## config.mk

```make
export PLATFORM = ihp-sg13g2
export DESIGN_NAME = fifo_read_port
export DESIGN_NICKNAME = d
export VERILOG_FILES = /design/src/rtl/fifo_read_port_pkg.sv /design/src/rtl/fifo_out_stage.sv /design/src/rtl/fifo_read_port.sv
export SDC_FILE = /design/constraint.sdc
export NUM_CORES = 1
export LEC_CHECK = 0
export BUFFER_PORTS_ARGS = -buffer_cell sg13g2_buf_4
export CAP_MARGIN = 30
export CORE_MARGIN = 20
export CORE_UTILIZATION = 47
export CTS_CLUSTER_SIZE = 5
export DETAILED_ROUTE_END_ITERATION = 6
export GPL_ROUTABILITY_DRIVEN = 0
export PLACE_DENSITY = 0.83
export SLEW_MARGIN = 10
export SYNTH_ARGS = -nofsm -noshare
export SYNTH_HDL_FRONTEND = slang
export SYNTH_SLANG_ARGS = --single-unit
```

## constraint.sdc

```tcl
create_clock -name clk -period 1.3 [get_ports clk]
set_input_delay 0.13 -clock clk [delete_from_list [all_inputs] [get_ports clk]]
set_output_delay 0.13 -clock clk [all_outputs]
set_load 0.05 [all_outputs]
```

## src/rtl/fifo_read_port_pkg.sv

```systemverilog
// Shared definitions for the FIFO read port: output-stage occupancy states
// and the read-group width helper.
package fifo_read_port_pkg;

  typedef enum logic [1:0] {
    S0,
    S1,
    S2
  } occ_state_t;

  function automatic int group_width(input int bits, input int par_read);
    return bits * par_read;
  endfunction

endpackage

```

## src/rtl/fifo_out_stage.sv

```systemverilog
// Two-entry registered output stage (head + skid) with a valid/ready
// handshake; reports whether it can take another group this cycle.
module fifo_out_stage
  import fifo_read_port_pkg::*;
#(
  parameter int GROUP_W = 16
) (
  input  logic               clk,
  input  logic               rst,
  input  logic               flush,
  input  logic               pop,
  input  logic               out_ready,
  input  logic [GROUP_W-1:0] din,
  output logic [GROUP_W-1:0] out_data,
  output logic               out_valid,
  output logic               can_accept
);

  occ_state_t         state;
  logic [GROUP_W-1:0] skid;
  logic               deq;

  assign deq        = out_valid & out_ready;
  assign can_accept = (state != S2) | deq;

  // out_valid is kept as its own register so it leaves the block flop-driven.
  always_ff @(posedge clk) begin
    if (rst) begin
      state     <= S0;
      out_data  <= '0;
      skid      <= '0;
      out_valid <= 1'b0;
    end else if (flush) begin
      state     <= S0;
      out_valid <= 1'b0;
    end else begin
      case (state)
        S0: begin
          if (pop) begin
            out_data  <= din;
            out_valid <= 1'b1;
            state     <= S1;
          end
        end
        S1: begin
          if (pop && deq) begin
            out_data <= din;
          end else if (pop) begin
            skid  <= din;
            state <= S2;
          end else if (deq) begin
            out_valid <= 1'b0;
            state     <= S0;
          end
        end
        S2: begin
          if (deq) begin
            out_data <= skid;
            if (pop) begin
              skid <= din;
            end else begin
              state <= S1;
            end
          end
        end
        default: begin
          state     <= S0;
          out_valid <= 1'b0;
        end
      endcase
    end
  end

endmodule

```

## src/rtl/fifo_read_port.sv

```systemverilog
// Read-side controller for the circular-buffer FIFO: pops one group per cycle
// into a registered output stage and counts popped groups.
module fifo_read_port
  import fifo_read_port_pkg::*;
#(
  parameter int PAR_READ = 1,
  parameter int BITS     = 16,
  parameter int CNT_W    = 16
) (
  input  logic                     clk,
  input  logic                     rst,
  input  logic                     empty,
  input  logic [BITS*PAR_READ-1:0] buf_dout,
  output logic                     cnt_r,
  input  logic                     flush,
  output logic [BITS*PAR_READ-1:0] out_data,
  output logic                     out_valid,
  input  logic                     out_ready,
  output logic [CNT_W-1:0]         rd_count
);

  localparam int GROUP_W = group_width(BITS, PAR_READ);

  logic can_accept;
  logic pop;

  // Reset is folded in so the datapath pointer never moves while held in reset.
  assign pop   = ~empty & ~flush & ~rst & can_accept;
  assign cnt_r = pop;

  fifo_out_stage #(
    .GROUP_W(GROUP_W)
  ) u_out_stage (
    .clk       (clk),
    .rst       (rst),
    .flush     (flush),
    .pop       (pop),
    .out_ready (out_ready),
    .din       (buf_dout),
    .out_data  (out_data),
    .out_valid (out_valid),
    .can_accept(can_accept)
  );

  always_ff @(posedge clk) begin
    if (rst) begin
      rd_count <= '0;
    end else if (pop) begin
      rd_count <= rd_count + 1'b1;
    end
  end

endmodule

```

==> results of run 1 <==
[worst max path at each step]
stage / end / slack, ps / cells after the start
global placement: rd_count[8]$_SDFFE_PP0P_ / 140 / 8
finish: rd_count[14]$_SDFFE_PP0P_ / 60 / 8
global route: cnt_r / -20 / 5
floorplan: rd_count[15]$_SDFFE_PP0P_ / 20 / 7
CTS: cnt_r / 50 / 5
detailed placement: rd_count[8]$_SDFFE_PP0P_ / 60 / 7
[cells by family after synthesis]
group,after synthesis,share of synthesized area
AND/OR/NAND/NOR,136,0.255
flip-flops,51,0.540
AO/OA/AOI/OAI,44,0.106
buffers and inverters,28,0.0447
XOR/XNOR,12,0.0376
multiplexers,4,0.0157
other,1,0.00157
[critical path: cells and delay by family (launching register included)]
kind,cells,cell delay [ps]
buffers and inverters,3,300
AND/OR/NAND/NOR,3,410
AO/OA/AOI/OAI,2,190
flip-flops,1,220
[synthesized netlist by cell type (2+ instances only)]
library cell | n | area [um^2]
a21oi_1 | 20 | 181
a221oi_1 | 15 | 218
a22oi_1 | 3 | 32.5
and2_1 | 16 | 145
and3_1 | 3 | 38.1
and4_1 | 2 | 29.0
buf_1 | 14 | 102
buf_2 | 3 | 27.2
buf_4 | 2 | 29.0
dfrbpq_1 | 51 | 2500
inv_1 | 9 | 49.0
mux2_1 | 4 | 72.6
nand2_1 | 36 | 261
nand2b_1 | 3 | 27.2
nand3_1 | 7 | 63.5
nand3b_1 | 2 | 25.4
nand4_1 | 2 | 21.8
nor2_1 | 31 | 225
nor2b_1 | 2 | 18.1
nor3_1 | 23 | 209
nor4_1 | 3 | 32.7
o21ai_1 | 5 | 45.4
xnor2_1 | 10 | 145
xor2_1 | 2 | 29.0
[state kept, by name (all words and copies together), names as in the netlist]
name	flops
u_out_stage.skid	16
u_out_stage.out_data	16
u_out_stage.state	2
rd_count	16
u_out_stage.out_valid	1
[what timing repair did]
item	4_1_cts	5_1_grt
gates resized for setup	1	4
setup endpoints to repair	1	10
setup buffers	1	4
pin swaps	1	2
hold buffers	0	0
[cell type report]
class                           count  area [um^2]
Fill cell                         488         3280
Sequential cell                    51         2510
Multi-Input combinational cell    196         1920
Timing Repair Buffer               86         1040
Tie cell                           51          370
Clock buffer                       11          145
Inverter                            9         50.8
Clock inverter                      5         27.2
[routing by layer]
layer,track usage,share of wire,vias up
Metal5,0,0,-
Metal2,0.171,0.57,942
Metal3,0.0929,0.42,24
Metal4,0,0.013,0
Metal1,-,-,1200
[power groups by stage]
stage	Sequential [W]	Clock (W)	Combinational [W]
after floorplan	0.00225	0	0.000100
after detailed placement	0.00221	0	0.000254
after CTS	0.00217	0.000649	0.000256
after global routing	0.00218	0.000698	0.000283
after global placement	0.00220	0	0.000249
final	0.00218	0.000625	0.000259
[stage by stage]
| stage | TNS (ps) | setup slack, ps | area (um^2) | utilization |
|---|---|---|---|---|
| CTS | 0 | 45.1 | 6030 | 0.645 |
| floorplan | 0 | 19.1 | 5010 | - |
| global route | -18.3 | -18.3 | 6070 | 0.649 |
| global placement | 0 | 140 | 5850 | 0.626 |
| detailed placement | 0 | 56.9 | 5850 | 0.626 |
| finish | 0 | 63.1 | 6070 | 0.649 |
==> impl_metrics.json, run 1 <==
{
  "status": "completed",
  "setup_violations": 0,
  "slowest_delay_ps": 220,
  "wl_per_cell_um": 21.6,
  "switching_share": 0.166,
  "pwr-share-seq": 0.711,
  "syn_inst": 276,
  "slew_violations": 0,
  "dieArea_um2": 19400,
  "grt_pass1_wl_mm": 13.9,
  "cts_num_sinks": 51,
  "required_ps": 1410,
  "hold_violations": 0,
  "clkPwrFrac": 0.204,
  "grt_overflow": 0,
  "critical_path_class": "reg -> reg",
  "hold_path.class": "in -> reg",
  "clk_pin_slew_ps": 50,
  "p_switching_w": 0.000509,
  "metal2Wirelength_mm": 5.00,
  "yosys_warnings": 1,
  "cts_buffers": 9,
  "layout-drive-gt1-share": 0.205,
  "coreArea_um2": 9340,
  "grt_use_total": 0.0636,
  "drc": 0,
  "cts_buffer_depth": 2,
  "power_w": 0.00306,
  "postRouteAntennaNets": 0,
  "crit_path_end_kind": "flip-flop",
  "postSynthAreaPerCell_um2": 16.8,
  "synthToLayoutAreaGrowth_pct": 31.0,
  "nNetsFinal": 425,
  "stdcell_count": 409,
  "grt_max_degree": 9,
  "clkLatencyLatePin_ps": 230,
  "routed_wl_mm": 8.83,
  "routed-wl-metal3_mm": 3.72,
  "antenna_found_initial": 0,
  "first_pass_iters": 4,
  "finalClockSkew_ps": 5.31,
  "worstMarginPinSlew_ps": 274,
  "reg2reg_depth": 8,
  "fin_crit_ps": 1240,
  "rrSetupSlack_ps": 60,
  "diodes": 0,
  "dp_hpwl_mm": 7.10,
  "relSlewSlack": 0.891,
  "drt_iter0_markers": 111,
  "ctsRootBufferMaster": "buf_4",
  "rows": 25,
  "ys_types": 32,
  "dr_wl_metal4_um": 117,
  "r2r_end": "rd_count[14]$_SDFFE_PP0P_",
  "final_cell_mix": "buf_4, tiehi, dfrbpq_1",
  "rr_startpoint": "u_out_stage.out_valid$_SDFFE_PP0P_",
  "fmax_mhz": 808,
  "dp_cells": 388,
  "syn_area_um2": 4630,
  "max-vdd-ir-drop_v": 0.00386,
  "intPower_w": 0.00255,
  "ys_seq_area_frac": 0.540,
  "drv_fanout": 0,
  "io_pins": 55,
  "hold_start": "flush",
  "worst_hold_slack_ps": 62.2,
  "cp_common_cell": "buf_1",
  "critical_path_arrival_ps": 1350,
  "pwr_density_cell_nw_per_um2": 504,
  "initial_core_util": 0.496,
  "whs_endpoint": "u_out_stage.out_valid$_SDFFE_PP0P_",
  "synth_ff_type": "dfrbpq_1",
  "p_comb_frac": 0.085,
  "grt_pass1_vias": 2249,
  "synth_seq_cells": 51,
  "cp_slowest_cell": "dfrbpq_2",
  "viasPerCell": 5.30,
  "path_cells": "and2_2 > o21ai_1 > buf_1 > buf_1 > nor4_2 > buf_1 > nand3_1 > a21oi_1",
  "cts_tree": "done",
  "dieWidth_um": 139,
  "critPathLaunchType": "flip-flop",
  "maxCapViolCount": 0,
  "die_y_um": 139,
  "taps": 0,
  "num_vias": 2166,
  "htreeDepth": 3,
  "crit_fanout": 7,
  "io_buffers": 54,
  "startpoint": "u_out_stage.out_valid$_SDFFE_PP0P_",
  "hold_depth": 2,
  "final_common_cell": "buf_4",
  "p_leak_nw": 235,
  "period_share": 0.951
}
(Power assumes the default switching activity.)
==> run 2, diff against run 1 <==
--- a/config.mk
+++ b/config.mk
@@ -7,7 +7,7 @@
 export LEC_CHECK = 0
 export BUFFER_PORTS_ARGS = -buffer_cell sg13g2_buf_4
 export CAP_MARGIN = 30
-export CORE_MARGIN = 20
+export CORE_MARGIN = 25
 export CORE_UTILIZATION = 47
 export CTS_CLUSTER_SIZE = 5
 export DETAILED_ROUTE_END_ITERATION = 6
==> impl_metrics.json, run 2 (same netlist as run 1, synthesis figures left out) <==
{
  "status": "completed",
  "reg_top3": "rd_count: 16 flops, u_out_stage.out_data: 16 flops, u_out_stage.skid: 16 flops",
  "cts_buffers": 9,
  "postRouteAntennaNets": 0,
  "hold_violations": 0,
  "power_w": 0.00306,
  "clkLatencyLatePin_ps": 240,
  "io_pins": 55,
  "grt_pass1_wl_mm": 14.4,
  "grt_pass1_vias": 2258,
  "grt_overflow": 0,
  "n_fill_cell": 484,
  "critPathLaunchType": "flip-flop",
  "place_area_um2": 5820,
  "cts_num_sinks": 51,
  "slew_violations": 0,
  "crit_fanout": 7,
  "ctsRootBufferMaster": "buf_4",
  "coreArea_um2": 9300,
  "fmax_mhz": 839,
  "drc": 0,
  "taps": 0,
  "finalSetupTns_ps": 0,
  "intPower_w": 0.00255,
  "slowest_delay_ps": 220,
  "hold_path.class": "in -> reg",
  "clkPwrFrac": 0.207,
  "diodes": 0,
  "final_cell_mix": "buf_4, tiehi, dfrbpq_1",
  "rsz0062_at_grt": "no",
  "dpl_worst_slack_ps": 71.7,
  "grt_max_degree": 9,
  "dp_hpwl_mm": 7.27,
  "final_common_cell": "buf_4",
  "drt_iter0_markers": 127,
  "finalClockSkew_ps": 4.54,
  "worstMarginPinSlew_ps": 255,
  "wl_per_cell_um": 22.2,
  "die_y_um": 149,
  "cp_slowest_cell": "dfrbpq_1",
  "pwr-share-seq": 0.711,
  "max-vdd-ir-drop_v": 0.00287,
  "initial_core_util": 0.498,
  "dieWidth_um": 149,
  "htreeDepth": 3,
  "p_switching_w": 0.000514,
  "crit_path_end_kind": "output port",
  "path_cells": "nand2b_1 > o21ai_1 > buf_2 > inv_2 > buf_4",
  "viasPerCell": 5.34,
  "worst_slack_ps": 109,
  "grt_use_total": 0.0577,
  "nNetsFinal": 421,
  "rows": 25,
  "p_comb_frac": 0.082,
  "routed_wl_mm": 8.99,
  "cts_buffer_depth": 2,
  "maxCapViolCount": 0,
  "critical_path_class": "reg -> out",
  "period_share": 0.916,
  "drv_fanout": 0,
  "io_buffers": 54,
  "cts_tree": "done",
  "cts.hold.buffers_added": 0,
  "synthToLayoutAreaGrowth_pct": 29.9,
  "layout-drive-gt1-share": 0.198,
  "fin_crit_ps": 1190,
  "first_pass_iters": 4,
  "critical_path_arrival_ps": 1060,
  "design_area_um2": 6020,
  "p_leak_nw": 235,
  "antenna_found_initial": 0,
  "switching_share": 0.168,
  "setup_violations": 0,
  "clk_pin_slew_ps": 50,
  "num_vias": 2163,
  "required_ps": 1170,
  "dieArea_um2": 22300,
  "pwr_density_cell_nw_per_um2": 509,
  "relSlewSlack": 0.898
}
==> run 2: cell types whose count changed in the layout (fill, tap and decap cells not counted) <==
| cell | before | now |
|---|---|---|
| buf_2 | 4 | 1 |
| buf_8 | 1 | 0 |
==> run 2: worst paths after layout <==
kind	from	to	slack (ps)	cells after the start
max	u_out_stage.state[0]$_SDFFE_PP0P_	cnt_r	110	5
min	flush	u_out_stage.out_valid$_SDFFE_PP0P_	60	2
max reg2reg	u_out_stage.out_valid$_SDFFE_PP0P_	rd_count[11]$_SDFFE_PP0P_	110	7
min reg2reg	u_out_stage.skid[14]$_SDFFE_PP0P_	u_out_stage.skid[14]$_SDFFE_PP0P_	310	2
==> run 2: per-stage QoR <==
| step | utilization | hold slack, ps | instances |
|---|---|---|---|
| after CTS | 0.646 | 48.0 | 404 |
| after global placement | 0.626 | 286 | 387 |
| final | 0.647 | 55.6 | 405 |
| after floorplan | - | 188 | 326 |
| after global routing | 0.647 | 33.7 | 405 |
| after detailed placement | 0.626 | 293 | 387 |
==> run 2: metal layers <==
layer / part of all wire / vias up / global-route usage / wire (um)
Metal2: 0.56 / 930 / 0.152 / 5020
Metal3: 0.42 / 41 / 0.0862 / 3790
Metal5: 0 / - / 0 / 0
Metal1: - / 1192 / - / -
Metal4: 0.019 / 0 / 0 / 172
==> run 2: area by class of cell <==
| cell class | count | area, um^2 | share of cell area |
|---|---|---|---|
| repair buffers | 82 | 989 | 0.164 |
| clock buffers | 11 | 145 | 0.0241 |
| inverters | 9 | 50.8 | 0.00844 |
| flip-flops and latches | 51 | 2510 | 0.418 |
| clock inverters | 5 | 27.2 | 0.00452 |
| multi-input cells | 196 | 1920 | 0.319 |
| tie cells | 51 | 370 | 0.0615 |
==> run 2: power groups by stage <==
stage | sequential (W) | clock [W] | combinational, W
6_report | 0.00218 | 0.000633 | 0.000252
5_1_grt | 0.00218 | 0.000716 | 0.000277
4_1_cts | 0.00218 | 0.000657 | 0.000251
3_5_place_dp | 0.00221 | 0 | 0.000250
3_3_place_gp | 0.00221 | 0 | 0.000246
2_1_floorplan | 0.00225 | 0 | 0.000100
==> run 2: worst max-delay path: cells and delay by family, from the launching register on <==
kind | cells | cell delay [ps]
buffers and inverters | 3 | 330
flip-flops | 1 | 220
AO/OA/AOI/OAI | 1 | 140
AND/OR/NAND/NOR | 1 | 130
==> run 2: repair_timing <==
item	CTS	global route
pin swaps	1	1
gates resized for setup	0	3
setup buffers	1	1
endpoints found under the setup margin	1	21
==> run 3, diff against run 2 <==
--- a/config.mk
+++ b/config.mk
@@ -9,9 +9,11 @@
 export CAP_MARGIN = 30
 export CORE_MARGIN = 25
 export CORE_UTILIZATION = 47
+export CTS_BUF_LIST = sg13g2_buf_16
 export CTS_CLUSTER_SIZE = 5
 export DETAILED_ROUTE_END_ITERATION = 6
 export GPL_ROUTABILITY_DRIVEN = 0
+export GPL_TIMING_DRIVEN = 0
 export PLACE_DENSITY = 0.83
 export SLEW_MARGIN = 10
 export SYNTH_ARGS = -nofsm -noshare
==> impl_metrics.json, run 3 (same netlist as run 1, synthesis figures left out) <==
{
  "clkPwrFrac": 0.378,
  "ctsRootBufferMaster": "buf_16",
  "dieWidth_um": 149,
  "dp_hpwl_mm": 7.80,
  "fmax_mhz": 804,
  "grt_util_metal4": 0.00125,
  "p_leak_nw": 221,
  "reg_top3": "rd_count: 16 flops, u_out_stage.out_data: 16 flops, u_out_stage.skid: 16 flops",
  "diodes": 0,
  "htreeDepth": 3,
  "relSlewSlack": 0.923,
  "p_comb_frac": 0.068,
  "grt_use_metal2": 0.170,
  "io_pins": 55,
  "pwr-share-seq": 0.553,
  "grt_pass1_wl_mm": 15.6,
  "cts_buffers": 9,
  "coreArea_um2": 9300,
  "cts_num_sinks": 51,
  "initial_core_util": 0.498,
  "crit_fanout": 8,
  "metal2Wirelength_mm": 5.71,
  "die_y_um": 149,
  "cts_buffer_depth": 2,
  "grtUsagemetal3": 0.0940,
  "drv_fanout": 0,
  "grt_overflow": 0,
  "finalClockSkew_ps": 2.66,
  "pwr_density_cell_nw_per_um2": 610,
  "power_w": 0.00396,
  "hold_violations": 0,
  "nNetsFinal": 438,
  "viasPerCell": 5.45,
  "max-vdd-ir-drop_v": 0.00575,
  "design_area_um2": 6480,
  "first_pass_iters": 4,
  "rows": 25,
  "clkLatencyLatePin_ps": 160,
  "worstMarginPinSlew_ps": 192,
  "hold_path.class": "in -> reg",
  "intPower_w": 0.00331,
  "io_buffers": 53,
  "num_vias": 2299,
  "wl_per_cell_um": 24.3,
  "postRouteAntennaNets": 0,
  "dieArea_um2": 22300,
  "drc": 0,
  "switching_share": 0.164,
  "critical_path_arrival_ps": 1280,
  "crit_path_end_kind": "flip-flop",
  "routed-wl-metal3_mm": 4.20,
  "grt-busiest-layer": "Metal2",
  "period_share": 0.957,
  "routed_wl_mm": 10.2,
  "clk_pin_slew_ps": 20,
  "final_common_cell": "buf_4",
  "setup_violations": 0,
  "grt_pass1_vias": 2372,
  "critPathLaunchType": "flip-flop",
  "p_switching_w": 0.000651,
  "taps": 0,
  "worst_slack_ps": 56.5,
  "status": "completed",
  "critical_path_class": "reg -> reg",
  "maxCapViolCount": 0,
  "dr_wl_metal4_um": 327,
  "synthToLayoutAreaGrowth_pct": 40.0,
  "fin_crit_ps": 1240,
  "required_ps": 1340,
  "dpl_worst_slack_ps": -194,
  "antenna_found_initial": 0,
  "layout-drive-gt1-share": 0.227,
  "grt_max_degree": 9,
  "place_area_um2": 5880,
  "cts_tree": "done",
  "cts.hold.buffers_added": 0,
  "drt_iter0_markers": 191,
  "slew_violations": 0,
  "final_cell_mix": "buf_4, tiehi, dfrbpq_1",
  "grt_use_total": 0.0639
}
==> run 3: layer usage <==
metal / up-vias / share of wire
Metal1: 1226 / -
Metal2: 1018 / 0.56
Metal3: 55 / 0.41
Metal4: 0 / 0.032
Metal5: - / 0
==> run 3: cell type report <==
cell class | instances | area (um^2)
Fill cell | 446 | 2810
Sequential cell | 51 | 2510
Multi-Input combinational cell | 196 | 1930
Timing Repair Buffer | 80 | 1010
Clock buffer | 9 | 408
Tie cell | 51 | 370
Buffer | 19 | 163
Inverter | 9 | 54.4
Clock inverter | 7 | 38.1
==> run 3: path summary, 6_finish.rpt <==
check	startpoint	endpoint	slack, ps	cells past startpoint
setup / recovery	u_out_stage.state[0]$_SDFFE_PP0P_	rd_count[10]$_SDFFE_PP0P_	60	8
setup reg to reg	u_out_stage.state[0]$_SDFFE_PP0P_	rd_count[10]$_SDFFE_PP0P_	60	8
hold / removal	flush	u_out_stage.state[1]$_SDFFE_PP0P_	130	2
hold reg to reg	u_out_stage.skid[12]$_SDFFE_PP0P_	u_out_stage.skid[12]$_SDFFE_PP0P_	300	2
==> run 3: per-stage QoR <==
stage	hold WS (ps)	TNS, ps	instances	utilization
finish	133	0	422	0.697
global route	120	-97.2	422	0.697
CTS	123	0	412	0.685
detailed placement	293	-2230	393	0.632
global placement	285	-331	379	0.621
floorplan	188	0	326	-
==> run 3: power groups by stage <==
stage	Combinational, W	Clock [W]	Sequential, W
5_1_grt	0.000294	0.00157	0.00219
2_1_floorplan	0.000100	0	0.00225
4_1_cts	0.000263	0.00152	0.00219
6_report	0.000270	0.00150	0.00219
3_5_place_dp	0.000259	0	0.00221
3_3_place_gp	0.000245	0	0.00221
==> run 3: worst max-delay path, stage by stage, from the launching register on <==
cell and delay [ps]:
dfrbpq_1 230, nand2b_1 100, buf_4 120, o21ai_1 80, buf_2 110, buf_4 110, nor4_1 200, xnor2_1 140
nor2_1 50
==> run 3: timing repair <==
| item | in CTS | in global routing |
|---|---|---|
| setup buffers | 3 | 10 |
| resized for setup | 6 | 11 |
| pin swaps | 2 | 5 |
| endpoints found under the setup margin | 23 | 27 |
